`config.mk`:
```
export PLATFORM = asap7
export DESIGN_NAME = vend_credit_collector
export DESIGN_NICKNAME = d
export VERILOG_FILES = /design/src/rtl/vend_pkg.sv /design/src/rtl/coin_value_decode.sv /design/src/rtl/vend_credit_collector.sv
export SDC_FILE = /design/constraint.sdc
export NUM_CORES = 1
export LEC_CHECK = 0
export ABC_AREA = 1
export BUFFER_PORTS_ARGS = -buffer_cell BUFx2_ASAP7_75t_R
export CAP_MARGIN = 20
export CORE_UTILIZATION = 56
export CORNER = TC
export DETAILED_ROUTE_END_ITERATION = 10
export HOLD_SLACK_MARGIN = 12.0
export PLACE_DENSITY = 0.87
export SKIP_LAST_GASP = 1
export SYNTH_ARGS = -nofsm -noshare
export SYNTH_HDL_FRONTEND = slang
export SYNTH_SLANG_ARGS = --single-unit
```
`constraint.sdc`:
```
# times in ps, capacitances in fF
create_clock -name clk -period 620 [get_ports clk]
set_clock_uncertainty 10 [all_clocks]
set_input_delay 186 -clock clk [delete_from_list [all_inputs] [get_ports clk]]
set_output_delay 186 -clock clk [all_outputs]
set_load 5 [all_outputs]
```
`src/rtl/vend_pkg.sv`:
```
// Shared constants for the vending front end: coin codes and values, price table, state encoding.
package vend_pkg;

  localparam logic [1:0] COIN_1C  = 2'b00;
  localparam logic [1:0] COIN_5C  = 2'b01;
  localparam logic [1:0] COIN_10C = 2'b10;
  localparam logic [1:0] COIN_25C = 2'b11;

  localparam logic [6:0] CENTS_1  = 7'd1;
  localparam logic [6:0] CENTS_5  = 7'd5;
  localparam logic [6:0] CENTS_10 = 7'd10;
  localparam logic [6:0] CENTS_25 = 7'd25;

  localparam logic [6:0] PRICE_ITEM0 = 7'd64;
  localparam logic [6:0] PRICE_ITEM1 = 7'd54;
  localparam logic [6:0] PRICE_ITEM2 = 7'd27;
  localparam logic [6:0] PRICE_ITEM3 = 7'd63;

  localparam logic [1:0] ST_IDLE      = 2'd0;
  localparam logic [1:0] ST_COLLECT   = 2'd1;
  localparam logic [1:0] ST_LAUNCH    = 2'd2;
  localparam logic [1:0] ST_WAIT_DONE = 2'd3;

  typedef enum logic [1:0] {
    IDLE      = ST_IDLE,
    COLLECT   = ST_COLLECT,
    LAUNCH    = ST_LAUNCH,
    WAIT_DONE = ST_WAIT_DONE
  } state_t;

  function automatic logic [6:0] price_of(input logic [1:0] item);
    case (item)
      2'd0:    return PRICE_ITEM0;
      2'd1:    return PRICE_ITEM1;
      2'd2:    return PRICE_ITEM2;
      default: return PRICE_ITEM3;
    endcase
  endfunction

endpackage

```
`src/rtl/coin_value_decode.sv`:
```
// Combinational map from the 2-bit coin code to its value in cents.
module coin_value_decode
  import vend_pkg::*;
(
  input  logic [1:0] coin_type,
  output logic [6:0] cents
);

  always_comb begin
    case (coin_type)
      COIN_1C:  cents = CENTS_1;
      COIN_5C:  cents = CENTS_5;
      COIN_10C: cents = CENTS_10;
      default:  cents = CENTS_25;
    endcase
  end

endmodule

```
`src/rtl/vend_credit_collector.sv`:
```
// Coin collection, selection check and transaction hand-off to the change FSM.
// All outputs are flops; money/price stay frozen from LAUNCH until done is seen after a low.
module vend_credit_collector
  import vend_pkg::*;
#(
  parameter int MAX_CREDIT = 100
) (
  input  logic       clk,
  input  logic       reset,
  input  logic       coin_valid,
  input  logic [1:0] coin_type,
  input  logic       sel_valid,
  input  logic [1:0] sel_item,
  input  logic       cancel,
  input  logic       done,
  output logic [6:0] money,
  output logic [6:0] price,
  output logic       start,
  output logic [6:0] credit,
  output logic       busy,
  output logic       reject,
  output logic       insufficient
);

  localparam logic [7:0] MAX8 = 8'(MAX_CREDIT);

  state_t     state_q, state_d;
  logic [6:0] credit_q, credit_d;
  logic [6:0] money_q, money_d;
  logic [6:0] price_q, price_d;
  logic       start_q, start_d;
  logic       busy_q, busy_d;
  logic       reject_q, reject_d;
  logic       insuff_q, insuff_d;
  logic       armed_q, armed_d;

  logic [6:0] coin_cents;
  logic [6:0] item_price;
  logic [7:0] coin_sum;

  coin_value_decode u_coin_dec (
    .coin_type (coin_type),
    .cents     (coin_cents)
  );

  assign item_price = price_of(sel_item);
  // Widened add so an over-limit coin is caught instead of wrapping.
  assign coin_sum   = {1'b0, credit_q} + {1'b0, coin_cents};

  always_comb begin
    state_d  = state_q;
    credit_d = credit_q;
    money_d  = money_q;
    price_d  = price_q;
    armed_d  = armed_q;
    reject_d = 1'b0;
    insuff_d = 1'b0;
    case (state_q)
      IDLE, COLLECT: begin
        if (cancel && (credit_q != 7'd0)) begin
          money_d  = credit_q;
          price_d  = 7'd0;
          state_d  = LAUNCH;
          reject_d = coin_valid;
        end else if (sel_valid && (credit_q >= item_price)) begin
          money_d  = credit_q;
          price_d  = item_price;
          state_d  = LAUNCH;
          reject_d = coin_valid;
        end else begin
          insuff_d = sel_valid;
          if (coin_valid) begin
            if (coin_sum <= MAX8) begin
              credit_d = coin_sum[6:0];
              state_d  = COLLECT;
            end else begin
              reject_d = 1'b1;
            end
          end
        end
      end
      LAUNCH: begin
        armed_d  = 1'b0;
        reject_d = coin_valid;
        state_d  = WAIT_DONE;
      end
      WAIT_DONE: begin
        reject_d = coin_valid;
        // A done level left over from the last transaction must drop before it counts.
        if (armed_q && done) begin
          credit_d = 7'd0;
          money_d  = 7'd0;
          price_d  = 7'd0;
          armed_d  = 1'b0;
          state_d  = IDLE;
        end else if (!done) begin
          armed_d = 1'b1;
        end
      end
      default: state_d = IDLE;
    endcase
    start_d = (state_d == LAUNCH);
    busy_d  = (state_d == LAUNCH) || (state_d == WAIT_DONE);
  end

  always_ff @(posedge clk) begin
    if (reset) begin
      state_q  <= IDLE;
      credit_q <= 7'd0;
      money_q  <= 7'd0;
      price_q  <= 7'd0;
      start_q  <= 1'b0;
      busy_q   <= 1'b0;
      reject_q <= 1'b0;
      insuff_q <= 1'b0;
      armed_q  <= 1'b0;
    end else begin
      state_q  <= state_d;
      credit_q <= credit_d;
      money_q  <= money_d;
      price_q  <= price_d;
      start_q  <= start_d;
      busy_q   <= busy_d;
      reject_q <= reject_d;
      insuff_q <= insuff_d;
      armed_q  <= armed_d;
    end
  end

  assign money        = money_q;
  assign price        = price_q;
  assign start        = start_q;
  assign credit       = credit_q;
  assign busy         = busy_q;
  assign reject       = reject_q;
  assign insufficient = insuff_q;

endmodule

```
# --- After elaboration in Yosys (flattened, before gate mapping) ---
# Index checks and enable logic that the tools add are counted.
classes:
  n_addsub: 1
  n_mul: 0
  n_div: 0
  magnitude_cmp: 2
  n_eq_ne: 16
  shift: 0
  muxes: 28
  bitwise: 1
  n_reduce_logical: 16
op_table:
  columns: ["op", "n"]
  rows:
  - ["7-bit two-way mux", 9]
  - ["7-bit case mux with 2 select lines", 3]
  - ["7-bit case mux with 3 select lines", 1]
  - ["5-bit case mux with 3 select lines", 1]
  - ["2-bit == test (second input constant)", 6]
  - ["2-bit two-way mux", 5]
  - ["2-bit inequality test (second input constant)", 5]
  - ["7-bit by 7-bit adder with 8-bit output", 1]
  - ["8-bit by 7-bit <= comparator with 1-bit output (second input constant)", 1]
  - ["7-bit >= comparator", 1]
  - ["7-bit nonzero test", 1]
  - ["2-bit by 1-bit == test with 1-bit output (second input constant)", 3]
  - ["2-bit zero test", 3]
  - ["1-bit two-way mux", 6]
  - ["3-bit inequality test (second input constant)", 2]
  - ["2-bit case mux with 3 select lines", 1]
  - ["6-bit AND reduction", 1]
  - ["1-bit case mux with 2 select lines", 2]
  - ["2-bit nonzero test", 2]
  - ["2-bit OR reduction", 2]
  - ["4-bit OR reduction", 1]
  - ["1-bit logical AND", 3]
  - ["3-bit AND reduction", 1]
  - ["2-bit AND reduction", 1]
  - ["2 further kinds", 2]
word_totals:
  reg_bits: 28
  latchBits: 0
  ram_bits: 0
  romBits: 0
  input_bits: 10
  output_inout_bits: 25
  elab_cells: 73
  memories: 0

# --- Depth between registers and ports, before layout ---
# Gate-level depths: netlist of run 1.
logic_depth:
  depth_word: 11
  mapped_depth: 15
  ltp_nobuf: 14

# --- Modules after synthesis ---
# A second synthesis of run 1 with hierarchy kept.
hier_totals:
  cells_unflattened: 238
  hier_area_um2: 26.098
by_module_without_submodules:
  columns: ["module", "n_inst", "cells_each", "area_each_um2", "seq_area_each_um2"]
  rows:
  - ["vend_credit_collector", 1, 228, 25.369, 6.998]
  - ["coin_value_decode", 1, 10, 0.729, 0.000]

# --- Worst setup path after synthesis of run 1 ---
# No wires, ideal clock.
synth_path:
  path_kind: "input port to flip-flop"
  start: "input port coin_type[1]"
  end: "register credit_q[0] (netlist: credit[0])"
  setup_ps: 21.5
  t_arrival_ps: 474.6
  required_ps: 588.5
  path_slack_ps: 113.9
  path_stages: 14
  n_path_buf: 1
  cell_sequence: "BUFx6f -> INVx5 -> NOR2x1 -> OAI21x1 -> INVx3 -> FAx1 -> AO21x1 -> NAND2x1 -> AOI21x1 -> OAI21x1 -> NOR2x1 -> AOI21x1 -> NAND2x1 -> AOI21x1"
synth_between:
  elab_chain_len: 8
  word_cells_on_any_way: 13
  cone_classes: "add/sub (1); order compare (1); eq/ne (3); mux (6); reduce/logical (2)"
synth_rtl:
  columns: ["element", "line_no", "source"]
  rows:
  - ["start: declaration", "vend_credit_collector.sv:11", "input logic [1:0] coin_type,"]
  - ["2-bit == test, or another cell as far along", "coin_value_decode.sv:10", "case (coin_type)"]
  - ["5-bit case mux with 3 select lines *", "coin_value_decode.sv:10", null]
  - ["7-bit by 7-bit adder with 8-bit output *", "vend_credit_collector.sv:48", "assign coin_sum = {1'b0, credit_q} + {1'b0, coin_cents};"]
  - ["branches (longest 5 deep; another with 8-bit by 7-bit <= comparator with 1-bit output)", null, null]
  - ["end signal: assignment", "vend_credit_collector.sv:119", "credit_q <= credit_d;"]
  - ["end: declaration", "vend_credit_collector.sv:28", "logic [6:0] credit_q, credit_d;"]
# Every way passes the cells marked *. The select of a mux whose other input is x is not followed.
# A chain may end at the register's enable or synchronous reset.

# --- Final worst setup path of run 1 ---
layout_path:
  start: "input port coin_type[1]"
  end: "register credit_q[3] (netlist: credit[3])"
# Same word-level chain as after synthesis.

==> results.toml, run 1 <==
[sta]
fmax_mhz = 2040
setup_viol = 0
maxSlewHeadroom_pct = 68.6
hold_ws_ps = 47.3
fin_crit_sh_pct = 79.1
rsz0062_at_grt = "false"
setup_slack_ps = 130
drv_slew = 0
final-hold-violation-count = 0
worst_slew_pin_slew_ps = 100
min_period_ps = 490
tns_ps = 0

[critical_path]
critPathRequiredTime_ps = 644
cp_max_fo = 7
worstPathArrival_ps = 514
start_kind = "input pin"
worst-setup-path-type = "input pin to register"
worst_setup_path_end_kind = "register"

[global_route]
grt_pass1_vias = 1542
top_usage_layer = "M2"
gr-total-overflow = 0
grt_util_m3_pct = 15.1
grtUsagem2_pct = 16.1
grtUsagem4_pct = 2.22
grt_max_degree = 18
grt_pass1_wl_um = 668
grt_usage_pct = 7.44

[power_and_ir_drop]
p_comb_share_pct = 51.1
p_int_uw = 101
p_leak_nw = 22.3
power_density_nw_per_um2 = 6840
p_seq_share_pct = 38.8
p_clk_share_pct = 10.1
power.switching_uw = 78.7
p_sw_share_pct = 43.7
power_uw = 180
ir_worst_vdd_v = 0.00229

[clock_tree]
cts_tree = "built"
clockRootBuffer = "BUFx2"
cts-hold-fix-buffers = 0
clkSlewWorstSetupHoldPaths_ps = 40
clockBufferDepth = 2
cts_made_buffers = 3
insertion_delay_ps = 49
cts_htree_levels = 1
cts_sinks = 24
cts_setup_buffers = 0
postCtsResizedCells = 0

[layout]
syn_to_final_growth_pct = 14.4
final_layout_size_suffix_gt1_share_pct = 34.1
num-nets-final = 233
instances_no_fill = 266
insertedDiodeCount = 0

[synth]
syn_area_um2 = 23.0
avgSynthCellArea_um2 = 0.120
synth_area_leader_cell = "DFFHQNx1"
syn_inst = 191
synthTopCellsByArea = "DFFHQNx1 (30%), NAND2x1 (8.0%), AOI21x1 (7.6%), OAI21x1 (5.6%), AOI211x1 (5.3%)"
ys_seq_elements = 24
synth_cell_types = 32
yosys_warnings = 1
syn_nets = 202
synth_top_area_share_pct = 30.4
synth.yosys.seq_area_share_pct = 30.4

[status]
status = "finished, final reports clean"

[placed_design]
dp_slack_ps = 79.8
io_buffers = 34
dp.cells = 263
gp_congestion = 0.503
dp_hpwl_um = 321

[worst_hold_path]
hold_path.class = "register to register"

[route]
antenna_left = 0
drtIter0Drc = 11
via_per_inst = 6.09
drc_errors = 0
detail_route.wl_per_cell_um = 1.50
finalWirelength_um = 398
firstDrtPassIters = 2
vias = 1621

[die]
initial_core_util_pct = 58.1
die_y_um = 8.41
ios = 35
row_count = 23
die_w_um = 8.41
core_um2 = 39.6
dieArea_um2 = 70.7

[job]
cap_violations = 0
## path summary, 6_finish.rpt
path,endpoint,cells past startpoint,startpoint,slack [ps]
setup / recovery,credit[3],14,coin_type[1],130
hold / removal,money[3],1,money[3],47
setup reg to reg,credit[6],12,credit[0],215
hold reg to reg,money[3],1,money[3],47
## metal layers
layer | wire length, um | part of all wire (%)
M2 | 157 | 39
M3 | 191 | 48
M4 | 33 | 8.3
M5 | 15 | 3.8
M6 | 0 | 0
M7 | 0 | 0
## per-stage QoR
stage	instance area (um^2)	util [%]
final	26.3	66.5
after floorplan	23.0	-
after global placement	26.1	65.9
after global routing	26.3	66.5
after CTS	26.3	66.5
after detailed placement	26.1	65.9
## kinds of logic (layout without fill, tap and decap cells)
logic type      after synthesis  in the layout  synth area share, %
fa+ha+maj                     1              1                0.888
simple gates                 60             60                 25.4
buf+inv                      46             75                 11.9
compound gates               57             57                 29.2
xor+xnor                      3              3                 2.16
flops                        24             24                 30.4
## synth_stat cells
library cell / instances
OAI22x1: 1
OR3x1: 2
INVx2: 2
INVx4: 2
NAND2x1: 21
AND3x2: 4
AOI21x1: 15
XOR2x2: 2
OA211x2: 1
DFFHQNx1: 24
AO32x1: 1
NOR2x1: 14
NOR3x1: 3
NAND2x2: 2
NAND3x1: 1
OR4x1: 1
OR4x2: 2
OA21x2: 12
BUFx2: 6
AOI22x1: 1
OAI21x1: 11
XNOR2x1: 1
NOR2x2: 1
INVx1: 27
AND3x1: 6
FAx1: 1
INVx5: 1
AO21x1: 8
AOI211x1: 7
BUFx6f: 2
AND2x2: 3
INVx3: 6
## critical path, stage by stage
cell and delay (ps):
BUFx2 30, INVx5 14, NOR2x1 12, OAI21x1 23
INVx3 16, FAx1 55, AO21x1 31, NAND2x1 13
AOI21x1 11, OAI21x1 27, NOR2x1 18, AOI21x1 42
NAND2x1 19, AOI21x1 15
## power groups by stage
stage,sequential [mW],combinational [mW],clock (mW)
2_1_floorplan,0.0710,0.0788,0
3_3_place_gp,0.0719,0.0914,0
3_5_place_dp,0.0720,0.0922,0
4_1_cts,0.0698,0.0924,0.0185
5_1_grt,0.0704,0.0959,0.0201
6_report,0.0698,0.0919,0.0182
## registers in the layout, summed over array words and instances (netlist names)
signal / flops
state_q: 2
reject: 1
start: 1
price: 4
credit: 7
armed_q: 1
insufficient: 1
money: 7
## layout make-up
class / instances / area (um^2)
Fill cell: 240 / 13.3
Multi-Input combinational cell: 121 / 13.3
Sequential cell: 24 / 7.00
Timing Repair Buffer: 34 / 2.48
Inverter: 38 / 2.01
Tap cell: 46 / 1.34
Clock buffer: 3 / 0.219
## cells in the final DEF (no fill, tap or decap), types with 2 or more instances in the layout
master,count
AO21x1,8
NAND2x1,21
OAI21x1,11
BUFx2,37
OR4x2,2
DFFHQNx1,24
INVx4,2
AND2x2,3
OR3x1,2
INVx1,27
AND3x1,6
XOR2x2,2
INVx3,6
OA21x2,12
AND3x2,4
NOR3x1,3
AOI21x1,15
INVx2,2
AOI211x1,7
NOR2x1,14
NAND2x2,2
Power figures use the tool's default switching activity.
==> run 2, diff against run 1 <==
==> constraint.sdc (replaced) <==
# times in ps, capacitances in fF
create_clock -name clk -period 490 [get_ports clk]
set_clock_uncertainty 10 [all_clocks]
set_input_delay 147 -clock clk [delete_from_list [all_inputs] [get_ports clk]]
set_output_delay 147 -clock clk [all_outputs]
set_load 5 [all_outputs]
==> results.toml, run 2 (synthesis gave the netlist of run 1 again) <==
[route]
wl_m4_um = 38
wl_m3_um = 187
detail_route.wl_per_cell_um = 1.44
wl_m2_um = 147
firstDrtPassIters = 3
vias = 1620
drtIter0Drc = 39
drc_errors = 0
finalWirelength_um = 387
via_per_inst = 6.04
antenna_left = 0

[global_route]
grt_max_degree = 18
grt_pass1_wl_um = 643
gr-total-overflow = 0
grt_pass1_vias = 1471
grt_usage_pct = 7.09

[power_and_ir_drop]
p_comb_share_pct = 51.4
p_int_uw = 129
ir_worst_vdd_v = 0.00279
p_seq_share_pct = 38.7
p_leak_nw = 22.5
p_clk_share_pct = 9.9
p_sw_share_pct = 43.4
power.switching_uw = 99.0
power_density_nw_per_um2 = 8610

[sta]
tns_ps = 0
hold_ws_ps = 46.9
fmax_mhz = 2290
setup_viol = 0
drv_slew = 0
rsz0062_at_grt = "false"
min_period_ps = 437
fin_crit_sh_pct = 89.2
maxSlewHeadroom_pct = 68.7
final-hold-violation-count = 0
worst_slew_pin_slew_ps = 100

[clock_tree]
insertion_delay_ps = 49
clockRootBuffer = "BUFx2"
cts_tree = "built"
clockBufferDepth = 2
cts-hold-fix-buffers = 0
postCtsResizedCells = 0
clkSlewWorstSetupHoldPaths_ps = 37
cts_setup_buffers = 0
cts_sinks = 24
cts_htree_levels = 1
cts_made_buffers = 3

[worst_hold_path]
hold_path.class = "register to register"

[job]
cap_violations = 0

[placed_design]
dp.cells = 265
placed_area_um2 = 26.3
io_buffers = 34
dp_hpwl_um = 320
gp_congestion = 0.507

[layout]
instances_no_fill = 268
design_area_um2 = 26.5
final_common_cell = "BUFx2"
final_cell_mix = "BUFx2 (37), INVx1 (27), DFFHQNx1 (24)"
utilization_pct = 66.9
syn_to_final_growth_pct = 15.2
final_layout_size_suffix_gt1_share_pct = 34.7
fill_cells = 236
insertedDiodeCount = 0
num-nets-final = 235

[die]
die_y_um = 8.41
ios = 35
initial_core_util_pct = 58.1
row_count = 23
dieArea_um2 = 70.7
die_w_um = 8.41
core_um2 = 39.6

[critical_path]
worst_setup_path_end_kind = "register"
crit_path_frequent_cell = "AOI21x1"
critPathRequiredTime_ps = 514
worst_path_max_delay_cell = "FAx1"
start_kind = "input pin"
crit_buf_inv = 3
crit_path_max_incr_delay_ps = 55
cp_max_fo = 7
path_cells = "BUFx2 -> INVx5 -> NOR2x1 -> OAI21x1 -> INVx3 -> FAx1 -> AO21x1 -> NAND2x1 -> AOI21x1 -> OAI21x1 -> NOR2x1 -> AOI21x1 -> NAND2x1 -> AOI21x1"
worst-setup-path-type = "input pin to register"
worstPathArrival_ps = 461
critPathTopFamily = "compound AO/OA/AOI/OAI gates"

[status]
status = "finished, final reports clean"
[run 2: cell types whose count changed in the layout (fill, tap and decap cells not counted), sizes merged]
cell	before	now
BUF	37	39
[run 2: metal layers]
| metal | global-route usage (%) | part of all wire, % | up-vias |
|---|---|---|---|
| M7 | 0 | 0 | - |
| M2 | 15.3 | 38 | 861 |
| M5 | 2.46 | 3.6 | 0 |
| M3 | 14.5 | 48 | 69 |
| M4 | 2.22 | 9.8 | 13 |
| M6 | 0 | 0 | 0 |
| M1 | - | - | 677 |
[run 2: layout make-up]
class                      count  area, um^2  area share [%]
multi-input combinational    121        13.3            50.1
sequential                    24        7.00            26.4
timing repair buffer          36        2.65            10.0
inverter                      38        2.01            7.60
tap                           46        1.34            5.07
clock buffer                   3       0.219           0.826
[run 2: stage by stage]
stage                     setup slack, ps  power (mW)
final                                52.8       0.228
after global routing                 37.3       0.235
after detailed placement            0.457       0.209
after CTS                            52.2       0.229
after global placement               8.81       0.208
after floorplan                      22.9       0.190
[run 2: path summary, 6_finish.rpt]
check | endpoint | slack, ps | startpoint | depth (start not counted)
worst max-delay path | credit[2] | 53 | coin_type[1] | 14
worst min-delay path | money[6] | 47 | money[6] | 1
worst max register to register | credit[2] | 85 | credit[0] | 12
worst min register to register | money[6] | 47 | money[6] | 1
[run 2: power groups by stage]
stage	Sequential, mW	Combinational [mW]	Clock [mW]
2_1_floorplan	0.0898	0.0997	0
3_3_place_gp	0.0910	0.117	0
3_5_place_dp	0.0912	0.118	0
4_1_cts	0.0883	0.118	0.0226
5_1_grt	0.0891	0.122	0.0238
6_report	0.0883	0.117	0.0226
==> run 3, diff against run 2 <==
==> constraint.sdc (replaced) <==
# times in ps, capacitances in fF
create_clock -name clk -period 490 [get_ports clk]
set_clock_uncertainty 10 [all_clocks]
set_input_delay 24.5 -clock clk [delete_from_list [all_inputs] [get_ports clk]]
set_output_delay 24.5 -clock clk [all_outputs]
set_load 5 [all_outputs]
==> results.toml, run 3 (synthesis gave the netlist of run 1 again) <==
[sta]
maxSlewHeadroom_pct = 70.4
drv_slew = 0
final-hold-violation-count = 0
setup_viol = 0
tns_ps = 0
rsz0062_at_grt = "false"
fmax_mhz = 2490
min_period_ps = 402
fin_crit_sh_pct = 82.1
worst_slew_pin_slew_ps = 94.8

[worst_hold_path]
hold_path.class = "input pin to register"
hold_path_end = "insufficient"
hold_depth = 4
min_from = "sel_valid"

[status]
status = "finished, final reports clean"

[clock_tree]
clockRootBuffer = "BUFx2"
cts_sinks = 24
clkSlewWorstSetupHoldPaths_ps = 38
postCtsResizedCells = 0
cts-hold-fix-buffers = 8
cts_tree = "built"
clockBufferDepth = 2
cts_setup_buffers = 0
insertion_delay_ps = 48
cts_htree_levels = 1
cts_made_buffers = 3

[critical_path]
crit-reg2reg-capture = "credit[5]"
r2r-start = "credit[0]"
worst-setup-path-type = "register to register"
reg2reg_depth = 12
worstPathArrival_ps = 425
r2r_setup_slack_ps = 88
worst_setup_path_end_kind = "register"
cp_max_fo = 7
start_kind = "register"
critPathRequiredTime_ps = 513

[layout]
final_cell_mix = "BUFx2 (45), INVx1 (27), DFFHQNx1 (24)"
utilization_pct = 68.2
final_layout_size_suffix_gt1_share_pct = 36.7
syn_to_final_growth_pct = 17.3
final_common_cell = "BUFx2"
num-nets-final = 242
insertedDiodeCount = 0

[placed_design]
dp_hpwl_um = 331
gp_congestion = 0.527
io_buffers = 34

[die]
initial_core_util_pct = 58.1
core_um2 = 39.6
dieArea_um2 = 70.7
die_w_um = 8.41
die_y_um = 8.41
ios = 35
row_count = 23

[job]
cap_violations = 0

[route]
finalWirelength_um = 400
drc_errors = 0
antenna_left = 0
detail_route.wl_per_cell_um = 1.45
firstDrtPassIters = 4
wl_m2_um = 145
via_per_inst = 5.88
drtIter0Drc = 37
wl_m3_um = 199
vias = 1618
wl_m4_um = 40

[power_and_ir_drop]
p_leak_nw = 23.0
power_density_nw_per_um2 = 8470
power_uw = 229
ir_worst_vdd_v = 0.00262

[global_route]
grt_max_degree = 18
gr-total-overflow = 0
grt_pass1_wl_um = 674
grt_usage_pct = 7.49
grt_pass1_vias = 1562
## run 3: layout make-up
| class | instances | area (um^2) |
|---|---|---|
| Tap cell | 46 | 1.34 |
| Fill cell | 206 | 12.6 |
| Timing Repair Buffer | 43 | 3.15 |
| Inverter | 38 | 2.01 |
| Clock buffer | 3 | 0.219 |
| Multi-Input combinational cell | 121 | 13.3 |
| Sequential cell | 24 | 7.00 |
## run 3: per-stage QoR
step	hold WS (ps)	worst slack, ps	instance area (um^2)	cells
detailed placement	39.4	95.3	26.2	264
global placement	38.6	109	26.2	264
finish	14.1	87.6	27.0	275
floorplan	17.1	104	23.0	191
CTS	14.6	87.9	27.0	275
global route	14.2	70.4	27.0	275
## run 3: power by group
| group | leakage, nW | total (mW) | switching (mW) | internal [mW] |
|---|---|---|---|---|
| clock | 0.205 | 0.0226 | 0.0162 | 0.00644 |
| combinational | 17.4 | 0.118 | 0.0727 | 0.0448 |
| sequential | 5.36 | 0.0884 | 0.0105 | 0.0779 |
| total | 23.0 | 0.229 | 0.0993 | 0.129 |
## run 3: layer usage
layer / GRT usage, % / share of wire [%] / vias up
M1: - / - / 691
M2: 15.8 / 36 / 836
M3: 16.1 / 50 / 76
M4: 2.16 / 10 / 15
M5: 2.14 / 3.5 / 0
M6: 0 / 0 / 0
M7: 0 / 0 / -
## run 3: how the worst max path moves through the flow
stage                     startpoint  slack, ps  depth (start not counted)         to
after detailed placement   credit[0]         95                         12  credit[3]
after CTS                  credit[0]         88                         12  credit[5]
after global placement     credit[0]        109                         12  credit[3]
final                      credit[0]         88                         12  credit[5]
after global routing       credit[0]         70                         12  credit[5]
after floorplan            credit[0]        104                         12  credit[0]
## run 3: worst max-delay path, stage by stage (launching register included)
cell	delay (ps)
DFFHQNx1	79
INVx2	21
OAI21x1	26
INVx3	15
FAx1	57
AO21x1	33
NAND2x1	13
AOI21x1	11
OAI21x1	27
NOR2x1	18
AOI21x1	41
NAND2x1	18
AOI21x1	15
